**config.mk**
```make
export PLATFORM = asap7
export DESIGN_NAME = uart_rx_framer
export DESIGN_NICKNAME = d
export VERILOG_FILES = /design/src/rtl/uart_pkg.sv /design/src/rtl/uart_frame_buf.sv /design/src/rtl/uart_rx_framer.sv
export SDC_FILE = /design/constraint.sdc
export NUM_CORES = 1
export LEC_CHECK = 0
export BUFFER_PORTS_ARGS = -buffer_cell BUFx2_ASAP7_75t_R
export CAP_MARGIN = 5
export CORE_ASPECT_RATIO = 1.75
export CORE_MARGIN = 0.75
export CORE_UTILIZATION = 30
export CORNER = BC
export CTS_BUF_LIST = BUFx4_ASAP7_75t_R
export DETAILED_ROUTE_END_ITERATION = 7
export PLACE_DENSITY = 0.57
export SYNTH_ARGS = -nofsm -noshare
export SYNTH_HDL_FRONTEND = slang
export SYNTH_SLANG_ARGS = --single-unit
```
**constraint.sdc**
```tcl
# times in ps, capacitances in fF
create_clock -name clk_50M -period 510 [get_ports clk_50M]
set_input_delay 25.5 -clock clk_50M [delete_from_list [all_inputs] [get_ports clk_50M]]
set_output_delay 25.5 -clock clk_50M [all_outputs]
set_load 1 [all_outputs]
```
**src/rtl/uart_pkg.sv**
```systemverilog
// Shared definitions for the UART receive framer.
// State encodings and default framing constants.
package uart_pkg;

    typedef enum logic [2:0] {
        HUNT,
        LEN,
        PAYLOAD,
        CSUM,
        DRAIN
    } state_t;

    localparam logic [7:0] SYNC_BYTE_DEF      = 8'hA5;
    localparam int         MAX_LEN_DEF        = 16;
    localparam int         TIMEOUT_CYCLES_DEF = 8680;
    localparam int         CYCLES_PER_BIT     = 434;

endpackage

```
**src/rtl/uart_frame_buf.sv**
```systemverilog
// Payload store for one frame: single write port,
// combinational read port, contents never reset.
module uart_frame_buf #(
    parameter int DEPTH = 16,
    parameter int AW    = 4
) (
    input  logic          clk,
    input  logic          i_we,
    input  logic [AW-1:0] i_waddr,
    input  logic [7:0]    i_wdata,
    input  logic [AW-1:0] i_raddr,
    output logic [7:0]    o_rdata
);

    logic [7:0] r_mem [DEPTH];

    // capture payload bytes as they arrive
    always_ff @(posedge clk) begin
        if (i_we) begin
            r_mem[i_waddr] <= i_wdata;
        end
    end

    assign o_rdata = r_mem[i_raddr];

endmodule

```
**src/rtl/uart_rx_framer.sv**
```systemverilog
// Frames the UART byte stream: SYNC, LEN, payload, checksum.
// Verified payloads are streamed out over valid/ready.
import uart_pkg::*;

module uart_rx_framer #(
    parameter logic [7:0] SYNC_BYTE      = SYNC_BYTE_DEF,
    parameter int         MAX_LEN        = MAX_LEN_DEF,
    parameter int         TIMEOUT_CYCLES = TIMEOUT_CYCLES_DEF
) (
    input  logic       clk_50M,
    input  logic       rst,
    input  logic [7:0] rx_msg,
    input  logic       rx_complete,
    output logic [7:0] out_data,
    output logic       out_valid,
    input  logic       out_ready,
    output logic       out_last,
    output logic [4:0] frame_len,
    output logic       csum_err,
    output logic       len_err,
    output logic       timeout_err,
    output logic       overrun
);

    localparam int AW = $clog2(MAX_LEN);
    localparam int IW = $clog2(TIMEOUT_CYCLES);
    // idle count on the cycle before expiry; the next idle cycle fires
    localparam logic [IW-1:0] IDLE_LAST = IW'(TIMEOUT_CYCLES - 2);

    state_t        r_state, w_state;
    logic [4:0]    r_len,   w_len;
    logic [7:0]    r_sum,   w_sum;
    logic [AW-1:0] r_wptr,  w_wptr;
    logic [AW-1:0] r_rptr,  w_rptr;
    logic [IW-1:0] r_idle,  w_idle;
    logic          r_csum_err, w_csum_err;
    logic          r_len_err,  w_len_err;
    logic          r_to_err,   w_to_err;
    logic          r_ovr,      w_ovr;
    logic          w_we;
    logic          w_fire;
    logic          w_in_frame;
    logic [7:0]    w_rdata;

    uart_frame_buf #(
        .DEPTH (MAX_LEN),
        .AW    (AW)
    ) u_buf (
        .clk     (clk_50M),
        .i_we    (w_we),
        .i_waddr (r_wptr),
        .i_wdata (rx_msg),
        .i_raddr (r_rptr),
        .o_rdata (w_rdata)
    );

    assign out_valid   = (r_state == DRAIN);
    assign out_data    = out_valid ? w_rdata : 8'h00;
    assign out_last    = out_valid &&
                         (int'(r_rptr) == int'(r_len) - 1);
    assign frame_len   = r_len;
    assign csum_err    = r_csum_err;
    assign len_err     = r_len_err;
    assign timeout_err = r_to_err;
    assign overrun     = r_ovr;

    assign w_fire     = out_valid && out_ready;
    assign w_in_frame = (r_state == LEN) ||
                        (r_state == PAYLOAD) ||
                        (r_state == CSUM);

    // next-state, datapath updates and error pulses
    always_comb begin
        w_state    = r_state;
        w_len      = r_len;
        w_sum      = r_sum;
        w_wptr     = r_wptr;
        w_rptr     = r_rptr;
        w_idle     = '0;
        w_csum_err = 1'b0;
        w_len_err  = 1'b0;
        w_to_err   = 1'b0;
        w_ovr      = 1'b0;
        w_we       = 1'b0;
        unique case (r_state)
            HUNT: begin
                if (rx_complete && rx_msg == SYNC_BYTE) begin
                    w_state = LEN;
                end
            end
            LEN: begin
                if (rx_complete) begin
                    if (rx_msg == 8'h00 ||
                        int'(rx_msg) > MAX_LEN) begin
                        w_len_err = 1'b1;
                        w_state   = HUNT;
                    end else begin
                        w_len   = rx_msg[4:0];
                        w_sum   = rx_msg;
                        w_wptr  = '0;
                        w_state = PAYLOAD;
                    end
                end
            end
            PAYLOAD: begin
                if (rx_complete) begin
                    w_we   = 1'b1;
                    w_sum  = r_sum + rx_msg;
                    w_wptr = r_wptr + 1'b1;
                    if (int'(r_wptr) == int'(r_len) - 1) begin
                        w_state = CSUM;
                    end
                end
            end
            CSUM: begin
                if (rx_complete) begin
                    if (rx_msg == r_sum) begin
                        w_rptr  = '0;
                        w_state = DRAIN;
                    end else begin
                        w_csum_err = 1'b1;
                        w_state    = HUNT;
                    end
                end
            end
            DRAIN: begin
                w_ovr = rx_complete;
                if (w_fire) begin
                    if (out_last) begin
                        w_rptr  = '0;
                        w_state = HUNT;
                    end else begin
                        w_rptr = r_rptr + 1'b1;
                    end
                end
            end
            default: begin
                w_state = HUNT;
            end
        endcase
        // a byte on the expiry cycle clears the count instead
        if (w_in_frame && !rx_complete) begin
            if (r_idle == IDLE_LAST) begin
                w_to_err = 1'b1;
                w_state  = HUNT;
            end else begin
                w_idle = r_idle + 1'b1;
            end
        end
    end

    // state and datapath registers
    always_ff @(posedge clk_50M or posedge rst) begin
        if (rst) begin
            r_state    <= HUNT;
            r_len      <= '0;
            r_sum      <= '0;
            r_wptr     <= '0;
            r_rptr     <= '0;
            r_idle     <= '0;
            r_csum_err <= 1'b0;
            r_len_err  <= 1'b0;
            r_to_err   <= 1'b0;
            r_ovr      <= 1'b0;
        end else begin
            r_state    <= w_state;
            r_len      <= w_len;
            r_sum      <= w_sum;
            r_wptr     <= w_wptr;
            r_rptr     <= w_rptr;
            r_idle     <= w_idle;
            r_csum_err <= w_csum_err;
            r_len_err  <= w_len_err;
            r_to_err   <= w_to_err;
            r_ovr      <= w_ovr;
        end
    end

endmodule

```
# [Yosys cells after proc, flatten, opt, wreduce, memory -nomap -nowiden]
# Memories as Yosys holds them, arrays and structs flattened.
# Index checks and enable logic that the tools add are counted.
[op_classes] n_eq_ne=15 n_reduce_logical=15 n_bitwise=1 add_sub_neg=5 order_cmp=1 n_mux=41
[op_table] cell="$mux 8" n=4
[op_table] cell="$mux 3" n=10
[op_table] cell="$mux 14" n=2
[op_table] cell="$mux 4" n=7
[op_table] cell="$pmux 4 s2" n=2
[op_table] cell="$pmux 8 s2" n=1
[op_table] cell="$pmux 3 s5" n=1
[op_table] cell="$add 14x1->14 const B" n=1
[op_table] cell="$eq 14x14->1 const B" n=1
[op_table] cell="$mux 1" n=13
[op_table] cell="$eq 5x6->1" n=2
[op_table] cell="$add 4x1->4 const B" n=2
[op_table] cell="$add 8x8->8" n=1
[op_table] cell="$eq 8x8->1" n=1
[op_table] cell="$eq 8x8->1 const B" n=1
[op_table] cell="$gt 8x5->1 const B" n=1
[op_table] cell="$logic_not 8->1" n=1
[op_table] cell="$ne 2x2->1 const B" n=4
[op_table] cell="$reduce_and 4->1" n=2
[op_table] cell="$eq 3x2->1 const B" n=2
[op_table] cell="$sub 5x1->6 const B" n=1
[op_table] cell="$logic_and 1x1->1" n=4
[op_table] cell="$ne 2x1->1 const B" n=2
[op_table] cell="$reduce_bool 2->1" n=2
[op_table] cell="8 further kinds" n=10
[word_totals] ramBits=128 elab_cells=89 output_inout_bits=19 input_bits=12 reg_bits=42 mem_count=1
[mem_list] memory="u_buf.r_mem" words=16 word_bits=8 read_ports=1 rd_ports_with_merged_regs=0 wr=1 line_no="uart_frame_buf.sv:15" source="logic [7:0] r_mem [DEPTH];"

# [Longest topological paths before layout]
# Gate-level depths: netlist (run 1).
[depth] word_depth=8 mapped_depth=11 depth_no_buf=11

# [Cells and area by module]
# A second synthesis (run 1) with hierarchy kept.
[unflattened] hier_cells=1014 hier_area_um2=132.211
[by_module_without_submodules] module="uart_frame_buf" area_per_inst_um2=90.250 cells_each=694 seq_area_each_um2=37.325 instances=1
[by_module_without_submodules] module="uart_rx_framer" area_per_inst_um2=41.961 cells_each=320 seq_area_each_um2=15.921 instances=1

# [Worst setup path after synthesis (run 1)]
# Ideal clock, no wire load.
[synth_timing] path_type="register to register" from="register r_sum[0]" to="register r_sum[7]" setup_ps=14.9 slack_ps=255.8 path_buffers=0 period_less_slack_ps=254.2 t_arrival_ps=239.3 required_time_ps=495.1 path_stages_with_launch=12 cell_sequence="DFFASRHQNx1 INVx1 AND2x2 FAx1 INVx1 FAx1 INVx1 MAJx2 AO221x1 NAND3x1 AND4x1 AO221x1"
[synth_via] elab_chain_len=3
[synth_rtl] item="start: declaration" line_no="uart_rx_framer.sv:32" source="logic [7:0] r_sum, w_sum;"
[synth_rtl] item="start signal: assignment" line_no="uart_rx_framer.sv:168" source="r_sum <= w_sum;"
[synth_rtl] item="$add 8x8->8" line_no="uart_rx_framer.sv:108" source="w_sum = r_sum + rx_msg;"
[synth_rtl] item="$mux 8" line_no="uart_rx_framer.sv:106" source="if (rx_complete) begin"
[synth_rtl] item="$pmux 8 s2" line_no="uart_rx_framer.sv:85" source="unique case (r_state)"
# Every way passes these cells. The select of a mux whose other input is x is not followed.
# A chain may end at the register's enable or synchronous reset.

# [Worst setup path after layout (run 1)]
[layout_timing] from="register r_rptr[0]" to="output out_data[4]"
[layout_via] elab_chain_len=2
[layout_rtl] item="start: declaration" line_no="uart_rx_framer.sv:34" source="logic [AW-1:0] r_rptr, w_rptr;"
[layout_rtl] item="start signal: assignment" line_no="uart_rx_framer.sv:170" source="r_rptr <= w_rptr;"
[layout_rtl] item="$mem_v2 16x8"
[layout_rtl] item="$mux 8" line_no="uart_rx_framer.sv:58" source="assign out_data = out_valid ? w_rdata : 8'h00;"
[layout_rtl] item="end: declaration" line_no="uart_rx_framer.sv:14" source="output logic [7:0] out_data,"
# Every way passes these cells.

==> impl_results.md, run 1 <==
* Status: finished clean
* Startpoint class of the critical path: flop
* Syn Area/Cell at 0.127 um^2
* Synth area leaders: DFFHQNx1 (29%), DFFASRHQNx1 (12%), AO21x1 (9.6%)
* CP Max Fanout at 63
* Clk Latency, worst-skew pair at 62 ps
* Max clock buf depth at 2
* Critical path capture point type: primary output
* Initial Util at 30.2%
* Post-CTS Setup Bufs at 0
* Dpl hpwl at 1870 um
* Synth cell types at 39
* Gr usage total at 6.84%
* Share of cells above drive strength 1 at 23.6%
* Ports at 31
* Sequential share of power at a little under three fifths
* Clock transition at the registers of the reported paths at 23 ps
* Final setup viols at 0
* Final setup TNS at 0 ps
* Worst clock skew at 5.99 ps
* Static Leakage at 0.0864 uW
* M3 Resource Use GR at 15.9%
* Worst rel slew slack at 44.8%
* Top cell type by total area after synthesis: DFFHQNx1
* Area share of the largest cell type after synthesis at 29.0%
* Routed WL at approximately 2700 um
* Worst-Margin Slew at 177 ps
* Gpl congestion at about 0.55
* Largest net degree at the start of global routing at 64
* Clock Sinks at 170
* DP Area at 133 um^2
* Vias in the first global route at 7762
* Fin cells at 1250
* Yosys warns at 1
* Net Sw Frac at 29.7%
* Fmax at 2580 MHz
* Die area at a little under 500 um^2
* M2 GRT Util at 13.9%
* Cells after Synth at 1013
* Gate power share at around 7.1%
* Die H at 28.9 um
* Crit path time final at 387 ps
* Storage cell area at roughly 53 um^2
* Final net count at ~1000
* Area growth, synth to finish at 6.77%
* Hold Path Class: in -> reg
* CP Class: reg -> out
* Final Hold Vio Count at 0
* Internal at between 500 and 600 uW
* DR WL/cell at 2.20 um
* Post-synthesis adder-cell area fraction at less than 1%
* Layer with the highest usage: M3
* Most frequent cells after synthesis: AO21x1 (141), DFFHQNx1 (128), NOR2x1 (103)
* DRT iter0 DRCs at 200
* CP Data Required Time at 485 ps
* Clock share of power at 37.3%
* Number of filler cells placed in the layout at 2018
* Peak supply drop at 1920 uV
* Num CTS Buffers at 17
* Post-Place Cells at around 1200
* DRC errors left at 0
* Die W at 17.2 um
* Vias per inst at 6.83
* Yosys reg bits at 170
* Post-synthesis compound-gate area fraction at 22.1%
* Core ar. at roughly 430 um^2
* Ant. Diodes at 0
* H-tree levels at 4
* Power density over the cells at 6050 nW/um^2
* First-pass GRT wire length at 4220 um
* Buffers on Ports at 30
* Switching power at 246 uW
* Vias after detailed routing at 8533
* RSZ-0062 raised after global routing: false
* Post-layout instance area at 137 um^2
* # rows at 101
* Fin util at 32.3%
* CTS Root Cell: BUFx4
* Max-cap violation count at 0
* Post-synthesis xor/xnor area fraction at 3.13%
* M4 Usage GRT at 1.41%
* Area of the multi-input gates at 65.0 um^2
* Top-count cell post-synth: AO21x1
* Async set-reset flop share out of synthesis at between 20% and 30%
* CTS tree: built
* Routed Antenna Nets at 0
* Synth Flop Type: DFFHQNx1
* CP arrival at ~360 ps
* Fraction of the yosys area taken by sequential cells at about 41%
* Period utilisation layout at 76.0%
* DR pass1 iterations at 4
* Synth Cell Area at 129 um^2
* Final max-slew violation count at 0
* Final global-route overflow total at 0
* Largest family of logic cells by synthesized area: simple AND/OR/NAND/NOR gates
* Area fraction in and, or, nand and nor cells after synthesis at approximately a quarter
## layer usage
layer	up-vias	routed length, um
M2	4804	1020
M6	0	0
M1	3390	-
M7	-	0
M4	36	145
M3	303	1540
M5	0	44
## logic make-up (layout without fill, tap and decap cells)
logic type,Yosys count,in the layout
flip-flops,170,170
AND/OR/NAND/NOR,349,349
adder cells (fa/ha/maj),8,8
buffers and inverters,181,175
XOR/XNOR,25,25
AO/OA/AOI/OAI,279,279
other,1,42
## cells in the final DEF, fill, tap and decap left out, drive strengths merged, types with 42 or more instances in the layout
master | netlist | layout
DFFASRHQN | 42 | 42
NAND2 | 96 | 96
OA211 | 68 | 68
BUF | 79 | 58
DFFHQN | 128 | 128
AND3 | 51 | 51
NOR2 | 103 | 103
AO21 | 142 | 142
TIEHI | 1 | 42
INV | 102 | 114
## worst max-delay path, cell delays in order, from the launching register on
cell	delay, ps
DFFASRHQNx1	81
BUFx6f	32
OA211x2	52
OR3x1	21
OA211x2	29
OA21x2	20
BUFx2	15
## cell type report
cell class,count,share of cell area [%]
well taps,202,4.29
clock inverters,15,1.51
inverters,102,3.25
tie cells,42,1.34
clock buffers,17,1.26
repair buffers,41,2.28
flip-flops and latches,170,38.8
multi-input cells,661,47.3
## sequential cells by signal, indices dropped and copies added (netlist names)
signal       count
u_buf.r_mem    128
overrun          1
frame_len        5
r_rptr           4
r_wptr           4
r_idle          14
r_state          3
r_sum            8
len_err          1
timeout_err      1
csum_err         1
## what timing repair did
item	4_1_cts	5_1_grt
resized for setup	0	0
hold buffers	4	1
endpoints found under the hold margin	46	2
## path summary, 6_finish.rpt
path / endpoint / cells past startpoint / slack (ps) / startpoint
setup / recovery: out_data[4] / 6 / 123 / r_rptr[0]
hold / removal: frame_len[0] / 2 / 5 / rx_msg[0]
setup reg to reg: r_sum[2] / 6 / 198 / r_state[2]
hold reg to reg: u_buf.r_mem[15][6] / 2 / 45 / u_buf.r_mem[15][6]
max in group asynchronous: r_rptr[2] / 5 / 459 / rst
min in group asynchronous: r_sum[6] / 5 / 8 / rst
## per-stage QoR
stage | hold slack, ps | power (uW) | setup WS [ps]
CTS | 3.00 | 835 | 150
global route | 2.27 | 852 | 121
finish | 4.72 | 830 | 123
global placement | 44.4 | 539 | 203
floorplan | 36.0 | 531 | 256
detailed placement | 44.5 | 539 | 199
## power groups by stage
stage                     clock network [uW]  logic (uW)  registers [uW]
after floorplan                            0        52.7             479
after global placement                     0        58.0             481
after detailed placement                   0        58.2             481
after CTS                                314        59.0             462
after global routing                     327        62.3             462
final                                    310        58.8             462
Note: power is estimated with default switching activity, not from simulation.
==> run 2, diff against run 1 <==
Settings changed: ABC_AREA from default to 1.
Clock period 510 ps to 400 ps, I/O delays scaled along.
==> impl_results.md, run 2 <==
* Status: finished clean
* Internal at 1070 uW
* Ports at 31
* Buf/Inv on CP at 3
* # rows at 104
* Syn Area/Cell at 0.134 um^2
* Gate power share at 43.5%
* CP Max Fanout at 39
* Hold Path Class: in -> reg
* Yosys warns at 1
* Crit path time final at between 300 and 400 ps
* Worst clock skew at 8.63 ps
* CTS Root Cell: BUFx4
* Vias in the first global route at between 8000 and 9000
* Async set-reset flop share out of synthesis at 24.7%
* Die W at around 18 um
* Yosys reg bits at 170
* Synth Cell Area at between 100 and 150 um^2
* DRT iter0 DRCs at 74
* Area growth, synth to finish at 5.01%
* Synth cell types at 37
* Final setup viols at 0
* Static Leakage at ~0.086 uW
* Post-synthesis compound-gate area fraction at 28.0%
* Clk Latency, worst-skew pair at ~62 ps
* Startpoint class of the critical path: flop
* Layer with the highest usage: M3
* CP arrival at between 300 and 400 ps
* CP max-delay cell: DFFASRHQNx1
* RSZ-0062 raised after global routing: false
* Final max-slew violation count at 0
* Max clock buf depth at 2
* M2 GRT Util at 14.9%
* Gr usage total at 6.87%
* Clock share of power at 22.2%
* Fmax at 3110 MHz
* CTS tree: built
* Buffers on Ports at 30
* Final net count at 1070
* Clock transition at the registers of the reported paths at 23 ps
* Delay-heaviest family, CP: compound AO/OA/AOI/OAI gates
* Ant. Diodes at 0
* M4 Usage GRT at 1.34%
* Initial Util at 30.2%
* Max-cap violation count at 0
* Largest regs: u_buf.r_mem x128, r_idle x14, r_sum x8
* Cells after Synth at 1014
* Dpl hpwl at between 1500 and 2000 um
* Switching power at 691 uW
* Peak supply drop at 3460 uV
* M3 Resource Use GR at 15.2%
* Num CTS Buffers at 17
* Number of filler cells placed in the layout at 2093
* Final global-route overflow total at 0
* Leading cell types in the layout, fill and taps excluded: NAND2x1 (167), OA21x2 (136), AO21x1 (132)
* Net Sw Frac at 39.2%
* DR WL/cell at 2.25 um
* Worst rel slew slack at 51.7%
* Vias per inst at around 6.9
* Minimum hold slack at 3.61 ps
* Worst-Margin Slew at 155 ps
* Gpl congestion at around 0.54
* CP Data Required Time at about 380 ps
* Largest net degree at the start of global routing at 74
* Die H at between 20 and 30 um
* Fraction of the yosys area taken by sequential cells at about two fifths
* Largest register FFs at around 130
* DR pass1 iterations at 4
* Core ar. at 450 um^2
* Period utilisation layout at 80.4%
* Post-synthesis xor/xnor area fraction at 2.95%
* Final Hold Vio Count at 0
* Sequential share of power at between 30% and 40%
* Cts repair resizes at 0
* H-tree levels at 4
* Routed Antenna Nets at 0
* Power density over the cells at 12400 nW/um^2
* Most frequent cells after synthesis: NAND2x1 (167), OA21x2 (136), AO21x1 (132)
* Routed WL at about 2900 um
* Area share of the largest cell type after synthesis at a little over a quarter
* Die area at 521 um^2
* Largest register by flop count: u_buf.r_mem
* Top cell type by total area after synthesis: DFFHQNx1
* Synth area leaders: DFFHQNx1 (27%), DFFASRHQNx1 (12%), NAND2x1 (11%)
* Largest family of logic cells by synthesized area: compound AO/OA/AOI/OAI gates
* Top-count cell post-synth: NAND2x1
* Area fraction in and, or, nand and nor cells after synthesis at 21.2%
* CP Class: reg -> out
* Clock Sinks at 170
* Post-synthesis adder-cell area fraction at 0.300%
* Share of cells above drive strength 1 at 27.3%
* Most used cell, CP: AO21x1
* CP cell instances: INVx1, BUFx3, AO21x1, AO21x1, AO21x1, AO21x1, AOI21x1, BUFx2
* Critical path capture point type: primary output
* Final setup TNS at 0 ps
* First-pass GRT wire length at 4420 um
* DRC errors left at 0
* Worst stage delay on the critical path at approximately 69 ps
* Most common cell after layout, fill and taps aside: NAND2x1
* Synth Flop Type: DFFHQNx1
* Vias after detailed routing at just under 9000
[run 2: cell types whose count changed in the layout (fill, tap and decap cells not counted), moves of 8 or more]
cell | previous run | this run
AND2x2 | 33 | 15
AND3x1 | 51 | 12
AND4x1 | 10 | 2
AO21x1 | 141 | 132
AOI21x1 | 2 | 56
INVx1 | 102 | 67
NAND2x1 | 96 | 167
NAND2x2 | 0 | 18
NOR2x1 | 103 | 59
OA211x2 | 68 | 1
OA21x2 | 33 | 136
OAI21x1 | 14 | 45
OR3x1 | 31 | 6
[run 2: final timing paths]
kind | start | to | slack [ps] | cells after the start
worst max register to register | r_state[1] | r_wptr[0] | 136 | 6
min in group asynchronous | rst | timeout_err | 13 | 5
worst min-delay path | rx_msg[2] | u_buf.r_mem[11][2] | 4 | 2
worst max-delay path | r_rptr[1] | out_data[5] | 79 | 8
max in group asynchronous | rst | r_sum[4] | 363 | 5
worst min register to register | r_idle[11] | r_idle[11] | 43 | 1
[run 2: worst reg2reg max path: stages, from the launching register on]
cell         delay (ps)
DFFASRHQNx1          59
INVx3                12
AND3x4               27
NAND2x2              28
OAI21x1              58
INVx1                44
OA21x2               25
[run 2: per-layer routing]
layer  wire length, um  vias up
M2                1120     5052
M4                 148       26
M7                   0        -
M1                   -     3377
M5                  40        0
M6                   0        0
M3                1570      301
[run 2: power groups by stage]
| stage | logic, uW | registers, uW | clock network (uW) |
|---|---|---|---|
| after floorplan | 649 | 626 | 0 |
| after global placement | 772 | 631 | 0 |
| after detailed placement | 772 | 631 | 0 |
| after CTS | 775 | 607 | 397 |
| after global routing | 807 | 607 | 413 |
| final | 767 | 606 | 391 |
[run 2: cells by family after synthesis]
| group | Yosys count |
|---|---|
| compound gates | 375 |
| simple gates | 301 |
| flops | 170 |
| buf+inv | 140 |
| xor+xnor | 25 |
| fa+ha+maj | 2 |
| other cells | 1 |
[run 2: final cells by class]
class / count / area [um^2] / share of cell area, %
multi-input combinational: 703 / 71.3 / 49.9
sequential: 170 / 53.2 / 37.3
tap: 208 / 6.07 / 4.25
timing repair buffer: 51 / 3.91 / 2.74
inverter: 71 / 3.24 / 2.27
clock buffer: 19 / 1.94 / 1.36
tie: 42 / 1.84 / 1.29
clock inverter: 12 / 1.18 / 0.828
[run 2: per-stage QoR]
step	util, %	cell area (um^2)	cells	power (uW)	setup WS, ps
finish	31.7	143	1276	1760	78.6
detailed placement	30.8	139	1233	1400	136
floorplan	-	138	1055	1280	173
CTS	31.7	143	1275	1780	75.0
global placement	30.8	139	1233	1400	136
global route	31.7	143	1276	1830	64.7
[run 2: what timing repair did]
action                    in CTS  in global routing
setup buffers                  0                  0
hold buffers                  11                  1
hold endpoints to repair      83                  3
==> run 3, diff against run 2 <==
Settings changed: ABC_AREA 1 to 0, PLACE_DENSITY 0.57 to 0.58.
Clock period 400 ps to 270 ps, I/O delays scaled along.
==> impl_results.md, run 3 (same netlist as run 1, synthesis figures left out) <==
* Ant. Diodes at 0
* CP max-delay cell: DFFASRHQNx1
* Vias in the first global route at 8384
* Gpl congestion at 0.545
* Num CTS Buffers at 17
* Post-layout instance area at 147 um^2
* Most common cell after layout, fill and taps aside: AO21x1
* Worst-Margin Slew at 127 ps
* CP Capture Point: out_data[6]
* CP Max Fanout at 6
* Critical path capture point type: primary output
* Largest net degree at the start of global routing at 29
* H-tree levels at 4
* Largest regs: u_buf.r_mem x128, r_idle x14, r_sum x8
* Die W at 17.2 um
* Status: finished, violations left
* CP arrival at 270 ps
* DRC errors left at 0
* Vias after detailed routing at 9082
* Die area at 496 um^2
* Fmax at 3520 MHz
* R2r setup slk at 3 ps
* Final Hold Vio Count at 0
* Vias per inst at 6.84
* Dpl hpwl at 1960 um
* Leading cell types in the layout, fill and taps excluded: AO21x1 (141), DFFHQNx1 (128), NOR2x1 (103)
* Final setup viols at 8
* Area of the multi-input gates at approximately 65 um^2
* Buffers on Ports at 30
* CP Class: reg -> out
* DP Area at 136 um^2
* RR Endpoint: r_sum[7]
* Hold Path Class: in -> async
* Buf/Inv on CP at 4
* R2r worst-path depth at 11
* Ports at 31
* Period utilisation layout at 105%
* Clock Sinks at 170
* Critical Path Source: r_rptr[0]
* Final global-route overflow total at 0
* Clock transition at the registers of the reported paths at 24 ps
* Setup ws final at -13.8 ps
* Worst rel slew slack at roughly three fifths
* Critical path depth at 9
* # rows at 101
* Die H at 28.9 um
* Static Leakage at 0.0995 uW
* Delay-heaviest family, CP: compound AO/OA/AOI/OAI gates
* Share of cells above drive strength 1 at 29.3%
* Gr usage total at under 10%
* Core ar. at 426 um^2
* CP cell instances: BUFx6f, BUFx12f, BUFx12f, NAND2x2, OA211x2, OR3x1, OA211x2, OA21x2, BUFx3
* Routed WL at 2980 um
* Crit path time final at around 280 ps
* DR WL/cell at 2.25 um
* Critical R2R Launch: r_sum[0]
* CTS tree: built
* DRT iter0 DRCs at 258
* Clk Latency, worst-skew pair at 60 ps
* Final setup TNS at -84.7 ps
* DR pass1 iterations at 4
* CP Data Required Time at approximately 260 ps
* Final net count at 1126
* Startpoint class of the critical path: flop
* Worst stage delay on the critical path at between 40 and 50 ps
* Max-cap violation count at 0
* Storage cell area at around 53 um^2
* Area growth, synth to finish at 14.2%
* Final max-slew violation count at 0
* Power density over the cells at 11100 nW/um^2
* Max clock buf depth at 2
* Largest register by flop count: u_buf.r_mem
* First-pass GRT wire length at roughly 4500 um
* CTS Root Cell: BUFx4
* Worst clock skew at 5.65 ps
* Largest register FFs at 128
* Initial Util at 30.2%
* Routed Antenna Nets at 0
* RSZ-0062 raised after global routing: true
* Number of filler cells placed in the layout at 2046
* Pre-CTS setup slack at 7.47 ps
* Peak supply drop at 3700 uV
* Failing checks: negative setup slack
==> run 3: cell count changes in the layout (fill, tap and decap cells not counted), moves of 11 or more <==
cell / delta
NAND2x2: -15
AOI21x1: -54
OR3x1: +25
NAND2x1: -74
INVx1: +32
OA21x2: -103
OA211x2: +67
OAI21x1: -31
BUFx3: +44
BUFx6f: +11
AND3x1: +39
NOR2x1: +44
AND2x2: +18
==> run 3: power breakdown <==
part | internal (uW) | switching, uW | leakage [uW]
combinational | 57.0 | 68.0 | 0.0754
sequential | 862 | 10.3 | 0.0212
clock | 210 | 431 | 0.00285
==> run 3: cell type report <==
class                   count  share of cell area, %
clock buffers              17                   1.18
clock inverters            15                   2.28
inverters                 102                   3.08
multi-input cells         661                   44.3
flip-flops and latches    170                   36.2
well taps                 202                   4.01
tie cells                  42                   1.25
repair buffers            118                   7.65
==> run 3: metal layers <==
layer	wire length (um)	track usage [%]	up-vias
M7	0	0	-
M6	0	0	0
M5	57	1.88	0
M4	155	0.961	37
M3	1700	17.5	355
M2	1070	14.7	5146
M1	-	-	3544
==> run 3: tightest hold or removal path: cells and delay by family <==
| kind | cells | cell delay, ps |
|---|---|---|
| buffers and inverters | 4 | 80 |
==> run 3: per-stage QoR <==
step	hold slack (ps)	std cells	total power [uW]	utilization (%)
final	3.74	1327	1640	34.5
after global placement	40.0	1245	1020	32.0
after detailed placement	40.5	1245	1020	32.0
after CTS	2.09	1323	1640	34.4
after floorplan	24.0	1054	1000	-
after global routing	2.59	1327	1680	34.5
==> run 3: how the worst min path moves through the flow <==
stage	slack, ps	end
after floorplan	24	r_state[2]
after global placement	40	r_state[2]
after detailed placement	41	r_state[2]
after CTS	2	r_sum[3]
after global routing	3	r_sum[3]
final	4	r_sum[1]
==> run 3: what timing repair did <==
action	CTS	global route
pin swaps	21	18
hold buffers	22	0
gates cloned	7	0
gates resized for setup	41	7
endpoints found under the setup margin	9	10
setup buffers	18	4
hold endpoints to repair	72	0
